$ cat config.mk
export PLATFORM = ihp-sg13g2
export DESIGN_NAME = mac_load_controller
export DESIGN_NICKNAME = d
export VERILOG_FILES = /design/src/rtl/mac_load_controller.sv
export SDC_FILE = /design/constraint.sdc
export NUM_CORES = 1
export LEC_CHECK = 0
export ABC_AREA = 1
export BUFFER_PORTS_ARGS = -buffer_cell sg13g2_buf_2
export CORE_ASPECT_RATIO = 0.7
export CORE_MARGIN = 20
export CORE_UTILIZATION = 50
export DETAILED_ROUTE_END_ITERATION = 16
export GPL_TIMING_DRIVEN = 0
export PLACE_DENSITY = 0.77
export RECOVER_POWER = 50
export SLEW_MARGIN = 15
export SYNTH_ARGS = -nofsm -noshare
export SYNTH_HDL_FRONTEND = slang
export SYNTH_SLANG_ARGS = --single-unit
$ cat constraint.sdc
create_clock -name clk -period 1.4 [get_ports clk]
set_input_delay 0.14 -clock clk [delete_from_list [all_inputs] [get_ports clk]]
set_output_delay 0.14 -clock clk [all_outputs]
set_load 0.02 [all_outputs]
$ cat src/rtl/mac_load_controller.sv
// Load/run sequencer for the synapse MAC: byte-serial fill of the weight and spike vectors, one-shot sampling of the MAC sum.
// Optional MAC_ACCUMULATE_EN: COMPUTE accumulates with signed saturation and CLEAR zeroes the result.
module mac_load_controller #(
  parameter int N_STAGE = 6,
  parameter int BUS_W   = 8,
  parameter int ACC_W   = 16
) (
  input  logic                 clk,
  input  logic                 rst_n,
  input  logic [1:0]           cmd,
  input  logic                 cmd_valid,
  output logic                 cmd_ready,
  input  logic [BUS_W-1:0]     data_in,
  input  logic                 data_valid,
  output logic                 data_ready,
  output logic [2**N_STAGE-1:0] w_out,
  output logic [2**N_STAGE-1:0] x_out,
  input  logic [N_STAGE+1:0]   mac_sum,
  output logic [ACC_W-1:0]     result,
  output logic                 result_valid,
  output logic                 busy
);
  localparam int N     = 2**N_STAGE;
  localparam int BEATS = N / BUS_W;
  localparam int CNT_W = (BEATS > 1) ? $clog2(BEATS) : 1;

  localparam logic [1:0] CMD_CLEAR  = 2'b00;
  localparam logic [1:0] CMD_LOAD_W = 2'b01;
  localparam logic [1:0] CMD_LOAD_X = 2'b10;
  localparam logic [1:0] CMD_RUN    = 2'b11;

  typedef enum logic [1:0] {S_IDLE, S_LOAD_W, S_LOAD_X, S_COMPUTE} state_e;

  state_e                    state_q, state_d;
  logic [CNT_W-1:0]          cnt_q, cnt_d;
  logic [N-1:0]              w_q, x_q;
  logic [BEATS-1:0]          wr_w, wr_x;
  logic signed [ACC_W-1:0]   result_q, result_d;
  logic                      rvld_q;
  logic signed [ACC_W-1:0]   ms_ext;

  assign ms_ext = ACC_W'($signed(mac_sum));

  always_comb begin
    state_d    = state_q;
    cnt_d      = cnt_q;
    cmd_ready  = 1'b0;
    data_ready = 1'b0;
    wr_w       = '0;
    wr_x       = '0;
    case (state_q)
      S_IDLE: begin
        cmd_ready = 1'b1;
        if (cmd_valid) begin
          case (cmd)
            CMD_LOAD_W: begin state_d = S_LOAD_W; cnt_d = '0; end
            CMD_LOAD_X: begin state_d = S_LOAD_X; cnt_d = '0; end
            CMD_RUN:    state_d = S_COMPUTE;
            CMD_CLEAR:  state_d = S_IDLE;
            default:    state_d = S_IDLE;
          endcase
        end
      end
      S_LOAD_W, S_LOAD_X: begin
        data_ready = 1'b1;
        if (data_valid) begin
          if (state_q == S_LOAD_W) wr_w[cnt_q] = 1'b1;
          else                     wr_x[cnt_q] = 1'b1;
          if (cnt_q == CNT_W'(BEATS-1)) begin
            state_d = S_IDLE;
            cnt_d   = '0;
          end else begin
            cnt_d = cnt_q + CNT_W'(1);
          end
        end
      end
      S_COMPUTE: state_d = S_IDLE;
      default:   state_d = S_IDLE;
    endcase
  end

`ifdef MAC_ACCUMULATE_EN
  // One extra bit catches signed overflow; clamp instead of wrapping.
  logic signed [ACC_W:0] acc_sum;
  assign acc_sum = {result_q[ACC_W-1], result_q} + {ms_ext[ACC_W-1], ms_ext};

  always_comb begin
    result_d = result_q;
    if (state_q == S_COMPUTE) begin
      if (acc_sum[ACC_W] != acc_sum[ACC_W-1])
        result_d = acc_sum[ACC_W] ? {1'b1, {(ACC_W-1){1'b0}}} : {1'b0, {(ACC_W-1){1'b1}}};
      else
        result_d = acc_sum[ACC_W-1:0];
    end else if (state_q == S_IDLE && cmd_valid && cmd == CMD_CLEAR) begin
      result_d = '0;
    end
  end
`else
  always_comb begin
    result_d = result_q;
    if (state_q == S_COMPUTE) result_d = ms_ext;
  end
`endif

  always_ff @(posedge clk) begin
    if (!rst_n) begin
      state_q  <= S_IDLE;
      cnt_q    <= '0;
      w_q      <= '0;
      x_q      <= '0;
      result_q <= '0;
      rvld_q   <= 1'b0;
    end else begin
      state_q  <= state_d;
      cnt_q    <= cnt_d;
      result_q <= result_d;
      rvld_q   <= (state_q == S_COMPUTE);
      for (int k = 0; k < BEATS; k++) begin
        if (wr_w[k]) w_q[k*BUS_W +: BUS_W] <= data_in;
        if (wr_x[k]) x_q[k*BUS_W +: BUS_W] <= data_in;
      end
    end
  end

  assign w_out        = w_q;
  assign x_out        = x_q;
  assign result       = result_q;
  assign result_valid = rvld_q;
  assign busy         = (state_q != S_IDLE);
endmodule

==> summary.md, run 1 <==
| Metric | Value |
|---|---|
| Core area | `between 0.02 and 0.025 mm²` |
| Via count of the first global-routing pass | `slightly below 6000` |
| Share of cells above drive strength 1 | `~11%` |
| Vias/cell | `roughly 5.1` |
| RSZ-0062 raised after global routing | `false` |
| 1st-iter DRT viols | `300` |
| Dpl cells | `~1000` |
| Synth Warn # | `1` |
| Crit path max fanout | `8` |
| Worst R2R End | `w_out[62]$_SDFFE_PN0P_` |
| Detail Placement HPWL | `~22 mm` |
| Drt wl/cell | `between 20 and 30 µm` |
| Clk root buf | `buf_8` |
| Max-fanout violation count | `1` |
| CTS tree | `done` |
| Top post-synthesis cells by area | `dfrbpq_1, a21oi_1, o21ai_1` |
| Max frequency | `slightly below 0.8 GHz` |
| Largest net degree at the start of global routing | `17` |
| ANT cells | `0` |
| Initial antenna violation count | `0` |
| First-pass GRT wire length | `~43 mm` |
| Port buffer count | `160` |
| Worst relative slew slack | `~84%` |
| Post-synth top area share | `a little under 60%` |
| Internal Power | `about 9.7 mW` |
| Number of I/O pins | `170` |
| Die area | `0.0374 mm²` |
| #FFs+latches synth | `142` |
| H-tree Lvls | `5` |
| Max_cap viols | `0` |
| GRT Util Overall | `10.2%` |
| TritonCTS buffer count | `slightly below 50` |
| Seq pwr share | `between 40% and 50%` |
| Final Hold Fails | `0` |
| P_leak | `~510 nW` |
| Clock skew | `0.00669 ns` |
| Post-Route Utilization | `a little over two thirds` |
| Sequential element share of the synthesized area | `between 50% and 60%` |
| Register-to-register setup slack | `just under 0.1 ns` |
| WL Metal4 | `approximately 550 µm` |
| First-pass DRT Iterations | `4` |
| Hold Path Cell Cnt | `5` |
| Net Sw Power | `around 2.4 mW` |
| Worst Setup Start Kind | `flop` |
| Aggregate global routing overflow | `0` |
| Peak supply drop | `approximately 12 mV` |
| Routed wire length on Metal3 | `approximately 14 mm` |
| CP Class | `flop to flop` |
| Reg2reg path depth | `9` |
| Cell Count, Final, Fillers Out | `1113` |
| Post-route ant nets | `0` |
| Final Slew Violations | `0` |
| Clock latency on the worst-skew pair | `0.37 ns` |
| Die Y | `around 170 µm` |
| Cell Rows | `33` |
| Tapcell Cnt | `0` |
| Mapped cell area | `between 0.01 and 0.015 mm²` |
| Remaining DRCs | `0` |
| Share of total power in the clock network | `approximately two fifths` |
| Final WL | `between 20 and 30 mm` |
| Syn Inst Count | `698` |
| Clock slew at reported path FFs | `approximately 0.020 ns` |
| Die X | `around 220 µm` |
| Placer Congestion | `0.534` |
| Post-synth top area cell | `dfrbpq_1` |
| Worst hold-check path type | `input pin to flop` |
| Routed via count | `5655` |
| Routed length on Metal2 | `~14 mm` |
| Synth cell types | `26` |
| Fin crit period | `between 1 and 1.5 ns` |
| Sw Share | `19.8%` |
| Status | `finished, violations left` |
| Power Density | `roughly 750 mW/mm²` |
| Worst EP required | `~1.6 ns` |
| Arrival @ worst endpoint | `approximately 1.5 ns` |
| Fin crit share | `92.9%` |
| Worst Setup End Kind | `flop` |
| Max clock buf depth | `3` |
| Comb pwr share | `between 10% and 20%` |
| Final Total Pwr | `between 10 and 15 mW` |
| Final setup viols | `0` |
| Area delta synth->final | `36.4%` |
| Initial Util | `between 50 and 60%` |
| Clock Sinks | `~140` |
| Avg Cell Area, Syn | `between 15 and 20 µm²` |
| Worst slew pin tran | `roughly 0.4 ns` |
| Min-delay src | `cmd[1]` |
| Layout Nets | `1123` |
| RR Startpoint | `cnt_q[2]$_SDFFE_PN0P_` |
| Hold Path End | `state_q[1]$_SDFFE_PN0P_` |
| Failing checks | `max-fanout violations` |
[worst max path at each step]
| stage | end | cells past startpoint | startpoint |
|---|---|---|---|
| 6_report | w_out[62]$_SDFFE_PN0P_ | 9 | cnt_q[2]$_SDFFE_PN0P_ |
| 5_1_grt | w_out[38]$_SDFFE_PN0P_ | 9 | cnt_q[2]$_SDFFE_PN0P_ |
| 4_1_cts | x_out[62]$_SDFFE_PN0P_ | 9 | cnt_q[2]$_SDFFE_PN0P_ |
| 3_5_place_dp | x_out[62]$_SDFFE_PN0P_ | 9 | cnt_q[2]$_SDFFE_PN0P_ |
| 3_3_place_gp | x_out[51]$_SDFFE_PN0P_ | 6 | state_q[1]$_SDFFE_PN0P_ |
| 2_1_floorplan | state_q[0]$_SDFFE_PN0P_ | 6 | state_q[1]$_SDFFE_PN0P_ |
[kinds of logic (layout without fill, tap and decap cells)]
family	Yosys count	in the layout	synth area share, %
AO/OA/AOI/OAI	240	240	18.6
buffers and inverters	181	455	11.7
flip-flops	142	142	59.5
AND/OR/NAND/NOR	132	132	9.81
XOR/XNOR	2	2	0.248
other	1	142	0.0621
[metal layers]
| metal | vias to the layer above | track usage (%) | share of wire [%] |
|---|---|---|---|
| Metal2 | 2544 | 23.2 | 49 |
| Metal3 | 85 | 18.1 | 49 |
| Metal4 | 2 | 0 | 1.9 |
| Metal1 | 3024 | - | - |
| Metal5 | - | 0 | 0.0070 |
[state kept, by name, indices dropped and copies added, names as in the netlist]
name          count
cnt_q             3
result            8
result_valid      1
state_q           2
w_out            64
x_out            64
[Yosys cell counts (all sizes together)]
library cell,n
dfrbpq,142
a21oi,136
inv,118
o21ai,104
nand2,91
buf,63
nor2,15
nand3,9
nand4,4
nor2b,4
nor4,4
nand2b,2
nor3,2
and2,1
tiehi,1
xnor2,1
xor2,1
[repair_timing]
action | CTS | global route
resized for setup | 2 | 0
pin swaps | 0 | 1
endpoints found under the hold margin | 10 | 0
endpoints found under the setup margin | 6 | 1
hold buffers | 9 | 0
setup buffers | 0 | 4
[layout make-up]
cell class,count,area [µm²]
clock buffers,49,1500
flip-flops and latches,142,6960
multi-input cells,374,3350
tie cells,142,1030
inverters,118,688
fillers,1165,6810
clock inverters,14,76.2
repair buffers,211,1650
plain buffers,63,677
[power by group through the flow]
stage,clock [mW],combinational [mW],sequential (mW)
3_5_place_dp,0,1.28,5.91
2_1_floorplan,0,0.742,6.01
3_3_place_gp,0,1.22,5.91
6_report,4.90,1.26,5.86
4_1_cts,4.92,1.30,5.87
5_1_grt,5.13,1.38,5.87
[placed cells by master (no fill, tap or decap)]
cell type      count
inv_8              1
buf_8             36
nand3_1            9
inv_1            125
nand4_1            4
nor2b_2            1
buf_16            18
xnor2_1            1
nor2b_1            3
nor2_1            11
dlygate4sd3_1      9
inv_4              6
nand2b_1           2
nor2_2             4
xor2_1             1
buf_2             23
nor4_2             4
buf_4             13
buf_1            224
a21oi_1          136
o21ai_1          104
nand2_2           14
and2_1             1
tiehi            142
nand2_1           77
dfrbpq_1         142
nor3_2             2
[worst max-delay path, cell delays in order, from the launching register on]
cell      delay [ns]
dfrbpq_1        0.18
buf_8           0.07
buf_2           0.13
inv_4           0.08
nor2_2          0.12
nand2_2         0.15
buf_4           0.12
buf_1           0.14
o21ai_1         0.12
a21oi_1         0.06
[per-stage QoR]
stage	setup TNS [ns]	cell area [µm²]	hold slack, ns	worst slack [ns]
after floorplan	0	12700	0.281	0.400
after global placement	0	14200	0.274	0.267
after detailed placement	-0.124	14400	0.277	-0.0593
after CTS	0	16200	0.0384	0.0877
after global routing	0	15900	0.0694	0.0106
final	0	15900	0.0589	0.0994
Power figures use the tool's default switching activity.
==> run 2, diff against run 1 <==
ABC_AREA = 0   (was 1)
CORE_MARGIN = unset   (was 20)
GPL_TIMING_DRIVEN = unset   (was 0)
==> summary.md, run 2 <==
| Metric | Value |
|---|---|
| Cell Rows | `33` |
| Aggregate global routing overflow | `0` |
| Final setup TNS | `0 ns` |
| Routed via count | `about 5300` |
| Max clock buf depth | `3` |
| RSZ-0062 raised after global routing | `false` |
| Commonest non-fill, non-tap cell in the layout | `buf_1` |
| Post-route cell area | `around 0.016 mm²` |
| Status | `finished, violations left` |
| Final Slew Violations | `0` |
| Final setup viols | `0` |
| #FFs+latches synth | `approximately 140` |
| GRT Util Overall | `around a tenth` |
| Initial antenna violation count | `0` |
| P_leak | `between 500 and 600 nW` |
| Placed Area | `0.0143 mm²` |
| Mapped cell area | `between 0.01 and 0.015 mm²` |
| Clock slew at reported path FFs | `roughly 0.030 ns` |
| Clock Sinks | `around 140` |
| First-pass DRT Iterations | `4` |
| Internal Power | `approximately 9.1 mW` |
| Max-fanout violation count | `1` |
| Vias/cell | `~5.2` |
| Post-synth top area share | `slightly below 60%` |
| Register area | `approximately 0.0070 mm²` |
| Initial Util | `51.7%` |
| Number of I/O pins | `170` |
| Share of total power in the clock network | `45.3%` |
| Die Y | `about 160 µm` |
| Core area | `around 0.023 mm²` |
| Tapcell Cnt | `0` |
| Crit path max fanout | `6` |
| Synth cell types | `31` |
| Final Total Pwr | `10.8 mW` |
| First-pass GRT wire length | `39.6 mm` |
| Sw Share | `between 15 and 20%` |
| Via count of the first global-routing pass | `between 5000 and 6000` |
| Final Hold Fails | `0` |
| Layout Nets | `between 1000 and 1500` |
| Net Sw Power | `1.73 mW` |
| Top cells by count, synth | `dfrbpq_1, nand2_1, a21oi_1` |
| H-tree Lvls | `5` |
| Arrival @ worst endpoint | `1.13 ns` |
| Detail Placement HPWL | `roughly 20 mm` |
| 1st-iter DRT viols | `roughly 250` |
| Avg Cell Area, Syn | `between 15 and 20 µm²` |
| Top post-synthesis cells by area | `dfrbpq_1, mux2_1, a21oi_1` |
| Clock skew | `0.00566 ns` |
| Worst hold-check path type | `input pin to flop` |
| Clk root buf | `buf_8` |
| CTS tree | `done` |
| Most frequent cells in the layout | `buf_1, dfrbpq_1, tiehi` |
| Comb pwr share | `3.3%` |
| Drt wl/cell | `~26 µm` |
| Failing checks | `max-fanout violations` |
| Post-synth top area cell | `dfrbpq_1` |
| Placer Congestion | `between 0.5 and 0.6` |
| Peak supply drop | `between 10 and 15 mV` |
| Port buffer count | `169` |
| Max_cap viols | `0` |
| Final WL | `~26 mm` |
| TritonCTS buffer count | `49` |
| Die X | `approximately 220 µm` |
| Footprint of the multi-input gates | `between 0.004 and 0.005 mm²` |
| Syn Inst Count | `just over 600` |
| Remaining DRCs | `0` |
| Dpl cells | `between 900 and 1000` |
| Post-Route Utilization | `slightly below 70%` |
| Seq pwr share | `51.4%` |
| Fin crit share | `between 90% and 100%` |
| Die area | `roughly 0.036 mm²` |
| Largest net degree at the start of global routing | `17` |
| Number of fill cells in the layout | `1137` |
| Worst EP required | `1.26 ns` |
| Max frequency | `roughly 0.79 GHz` |
| Worst relative slew slack | `roughly 87%` |
| Power Density | `between 600 and 700 mW/mm²` |
| Clock latency on the worst-skew pair | `between 0.3 and 0.4 ns` |
| Area delta synth->final | `33.9%` |
| Post-route ant nets | `0` |
| Worst Setup End Kind | `output port` |
| Synth Warn # | `1` |
| Synth Flop Type | `dfrbpq_1` |
| Post-cts sizing count | `0` |
| Worst Setup Start Kind | `flop` |
| Share of cells above drive strength 1 | `9.52%` |
| Worst slew pin tran | `0.318 ns` |
| ANT cells | `0` |
| Most frequent cell after synthesis | `dfrbpq_1` |
| Fin crit period | `1.27 ns` |
| Sequential element share of the synthesized area | `just under 60%` |
| Cell Count, Final, Fillers Out | `between 1000 and 1500` |
| CP Class | `flop to output port` |
-- run 2: cell types whose count changed in the layout (fill, tap and decap cells not counted), moves of 13 or more --
cell / delta
a21oi_1: -55
inv_1: -107
and2_1: +55
nand2_2: -13
buf_2: +13
mux2_1: +56
o21ai_1: -87
buf_4: -13
nand2b_1: +56
-- run 2: final cells by class --
class | instances | area share (%)
sequential | 142 | 43.9
multi-input combinational | 406 | 26.2
timing repair buffer | 262 | 13.3
clock buffer | 49 | 9.50
tie | 142 | 6.51
clock inverter | 14 | 0.481
inverter | 4 | 0.138
-- run 2: routing by layer --
layer	routed length (µm)	up-vias	part of all wire (%)	track usage, %
Metal5	17	-	0.065	0
Metal4	517	2	2.0	0.164
Metal3	12100	88	46	15.9
Metal2	13700	2394	52	23.9
Metal1	-	2803	-	-
-- run 2: cell families after synthesis --
family / synth area share (%)
AO/OA/AOI/OAI: 7.95
XOR/XNOR: 0.245
buffers and inverters: 6.08
flip-flops: 58.8
multiplexers: 8.59
other: 0.0614
AND/OR/NAND/NOR: 18.3
-- run 2: power by group through the flow --
stage | clock network (mW) | logic, mW | registers, mW
after global routing | 5.13 | 0.396 | 5.54
final | 4.89 | 0.356 | 5.54
after floorplan | 0 | 0.210 | 5.59
after detailed placement | 0 | 0.327 | 5.59
after CTS | 4.92 | 0.349 | 5.54
after global placement | 0 | 0.325 | 5.59
-- run 2: repair_timing --
action	CTS	global route
setup endpoints to repair	0	1
endpoints found under the hold margin	12	0
hold buffers	11	0
setup buffers	0	3
-- run 2: worst max-delay path, cell delays in order, from the launching register on --
cell	delay (ns)
dfrbpq_1	0.23
buf_1	0.16
xor2_1	0.22
buf_2	0.17
-- run 2: path summary, 6_finish.rpt --
path | from | to | slack [ns] | cells after the start
worst max-delay path | state_q[0]$_SDFFE_PN0P_ | data_ready | 0.13 | 3
worst min-delay path | data_in[4] | x_out[52]$_SDFFE_PN0P_ | 0.02 | 3
worst max register to register | cnt_q[1]$_SDFFE_PN0P_ | w_out[29]$_SDFFE_PN0P_ | 0.14 | 4
worst min register to register | x_out[53]$_SDFFE_PN0P_ | x_out[53]$_SDFFE_PN0P_ | 0.30 | 2
-- run 2: stage by stage --
stage	hold slack (ns)	setup WS, ns
2_1_floorplan	0.254	0.332
3_3_place_gp	0.286	0.190
3_5_place_dp	0.291	0.154
4_1_cts	0.00825	0.0760
5_1_grt	0.0177	0.0222
6_report	0.0202	0.128
==> run 3, diff against run 2 <==
BUFFER_PORTS_ARGS = -buffer_cell sg13g2_buf_4   (was -buffer_cell sg13g2_buf_2)
GPL_TIMING_DRIVEN = 0   (was unset)
==> summary.md, run 3 (synthesized netlist as in run 2, its figures left out) <==
| Metric | Value |
|---|---|
| Crit path max fanout | `8` |
| Post-route ant nets | `0` |
| Drt wl/cell | `about 29 µm` |
| Cell Chain, Critical Path | `dlygate4sd3_1, buf_8, buf_1, nor2b_1, nand3_1, buf_2, mux2_1, and2_1` |
| Dpl ws | `-0.161 ns` |
| CP Class | `input pin to flop` |
| Slowest stage delay, CP | `between 0.3 and 0.4 ns` |
| Core area | `0.0229 mm²` |
| Metal2 usage in global routing | `between 20% and 30%` |
| Metal3 GRT Util | `17.8%` |
| Worst relative slew slack | `around nine tenths` |
| Max-fanout violation count | `1` |
| Clk root buf | `buf_8` |
| Remaining DRCs | `0` |
| Clock latency on the worst-skew pair | `about 0.37 ns` |
| Power Density | `662 mW/mm²` |
| CP max-delay cell | `dlygate4sd3_1` |
| Final Hold Fails | `0` |
| Worst Setup End Kind | `flop` |
| Initial Util | `51.7%` |
| Peak supply drop | `13.1 mV` |
| Die area | `0.0358 mm²` |
| Number of I/O pins | `between 150 and 200` |
| Status | `finished, violations left` |
| ANT cells | `0` |
| P_leak | `about 520 nW` |
| Max clock buf depth | `3` |
| H-tree Lvls | `5` |
| Share of cells above drive strength 1 | `12.8%` |
| Worst EP required | `approximately 1.7 ns` |
| Metal4 Track Usage GR | `less than 1%` |
| Vias/cell | `between 5 and 6` |
| Final setup viols | `0` |
| Dpl cells | `966` |
| Tapcell Cnt | `0` |
| First-pass GRT wire length | `roughly 45 mm` |
| Cell Count, Final, Fillers Out | `1053` |
| Die X | `between 200 and 250 µm` |
| Die Y | `164 µm` |
| Clock skew | `0.00941 ns` |
| Area delta synth->final | `38.9%` |
| Max_cap viols | `0` |
| Arrival @ worst endpoint | `1.61 ns` |
| Final Slew Violations | `0` |
| GRT Util Overall | `11.2%` |
| Max frequency | `0.732 GHz` |
| CTS tree | `done` |
| Final WL | `around 30 mm` |
| Routed via count | `between 5000 and 6000` |
| Via count of the first global-routing pass | `roughly 5900` |
| Commonest non-fill, non-tap cell in the layout | `buf_1` |
| Clock slew at reported path FFs | `0.02 ns` |
| Grt peak-use layer | `Metal2` |
| RSZ-0062 raised after global routing | `false` |
| First-pass DRT Iterations | `5` |
| Worst Setup Start Kind | `input pin` |
| Placer Congestion | `0.539` |
| Worst setup margin | `0.0341 ns` |
| Largest net degree at the start of global routing | `17` |
| Worst slew pin tran | `between 0.2 and 0.3 ns` |
| Detail Placement HPWL | `between 20 and 25 mm` |
| Worst hold-check path type | `input pin to flop` |
| Aggregate global routing overflow | `0` |
| Final Total Pwr | `roughly 11 mW` |
| Port buffer count | `approximately 160` |
| Failing checks | `max-fanout violations` |
| Most frequent cells in the layout | `buf_1, tiehi, dfrbpq_1` |
| Initial antenna violation count | `0` |
| TritonCTS buffer count | `49` |
| Layout Nets | `between 1000 and 1500` |
| Fin crit share | `97.6%` |
| 1st-iter DRT viols | `approximately 300` |
| Fin crit period | `~1.4 ns` |
| Clock Sinks | `roughly 140` |
| Cell Rows | `33` |
-- run 3: changes by cell type in the layout (fill, tap and decap cells not counted), sizes merged --
cell,delta
buf,+34
-- run 3: per-layer routing --
metal / wire length (µm) / up-vias
Metal1: - / 2869
Metal2: 15700 / 2701
Metal3: 13700 / 133
Metal4: 618 / 6
Metal5: 35 / -
-- run 3: power breakdown --
group          internal, mW  switching, mW  total [mW]
sequential             5.53         0.0116        5.54
combinational         0.146          0.264       0.410
clock                  3.41           1.51        4.93
-- run 3: what timing repair did --
item	in CTS	in global routing
hold buffers	11	0
pin swaps	9	4
hold endpoints to repair	11	0
gates resized for setup	8	17
setup endpoints to repair	58	64
setup buffers	8	6
-- run 3: stage by stage --
step | area [µm²] | utilization, % | hold slack [ns] | setup TNS (ns)
detailed placement | 15500 | 67.7 | 0.296 | -3.82
CTS | 17300 | 75.7 | 0.0345 | -0.0125
floorplan | 12800 | - | 0.254 | 0
global route | 16400 | 71.8 | 0.0242 | 0
finish | 16400 | 71.8 | 0.0531 | 0
global placement | 15200 | 66.3 | 0.291 | 0
-- run 3: worst paths after layout --
kind / startpoint / endpoint / slack (ns) / cells after the start
min reg2reg: result[6]$_SDFFE_PN0P_ / result[6]$_SDFFE_PN0P_ / 0.30 / 2
max reg2reg: state_q[1]$_SDFFE_PN0P_ / w_out[58]$_SDFFE_PN0P_ / 0.07 / 9
max: data_valid / w_out[1]$_SDFFE_PN0P_ / 0.03 / 8
min: cmd[0] / state_q[0]$_SDFFE_PN0P_ / 0.05 / 4
-- run 3: critical path, delay by kind of cell --
kind,cells,cell delay (ns)
muxes,1,0.17
and+or+nand+nor,3,0.49
buffers and inverters,4,0.82
-- run 3: layout make-up --
class                      instances  area (µm²)
timing repair buffer             227        1980
multi-input combinational        406        4160
sequential                       142        6960
inverter                           4        21.8
tie                              142        1030
buffer                            69         702
fill                            1031        6440
clock inverter                    14        76.2
clock buffer                      49        1500
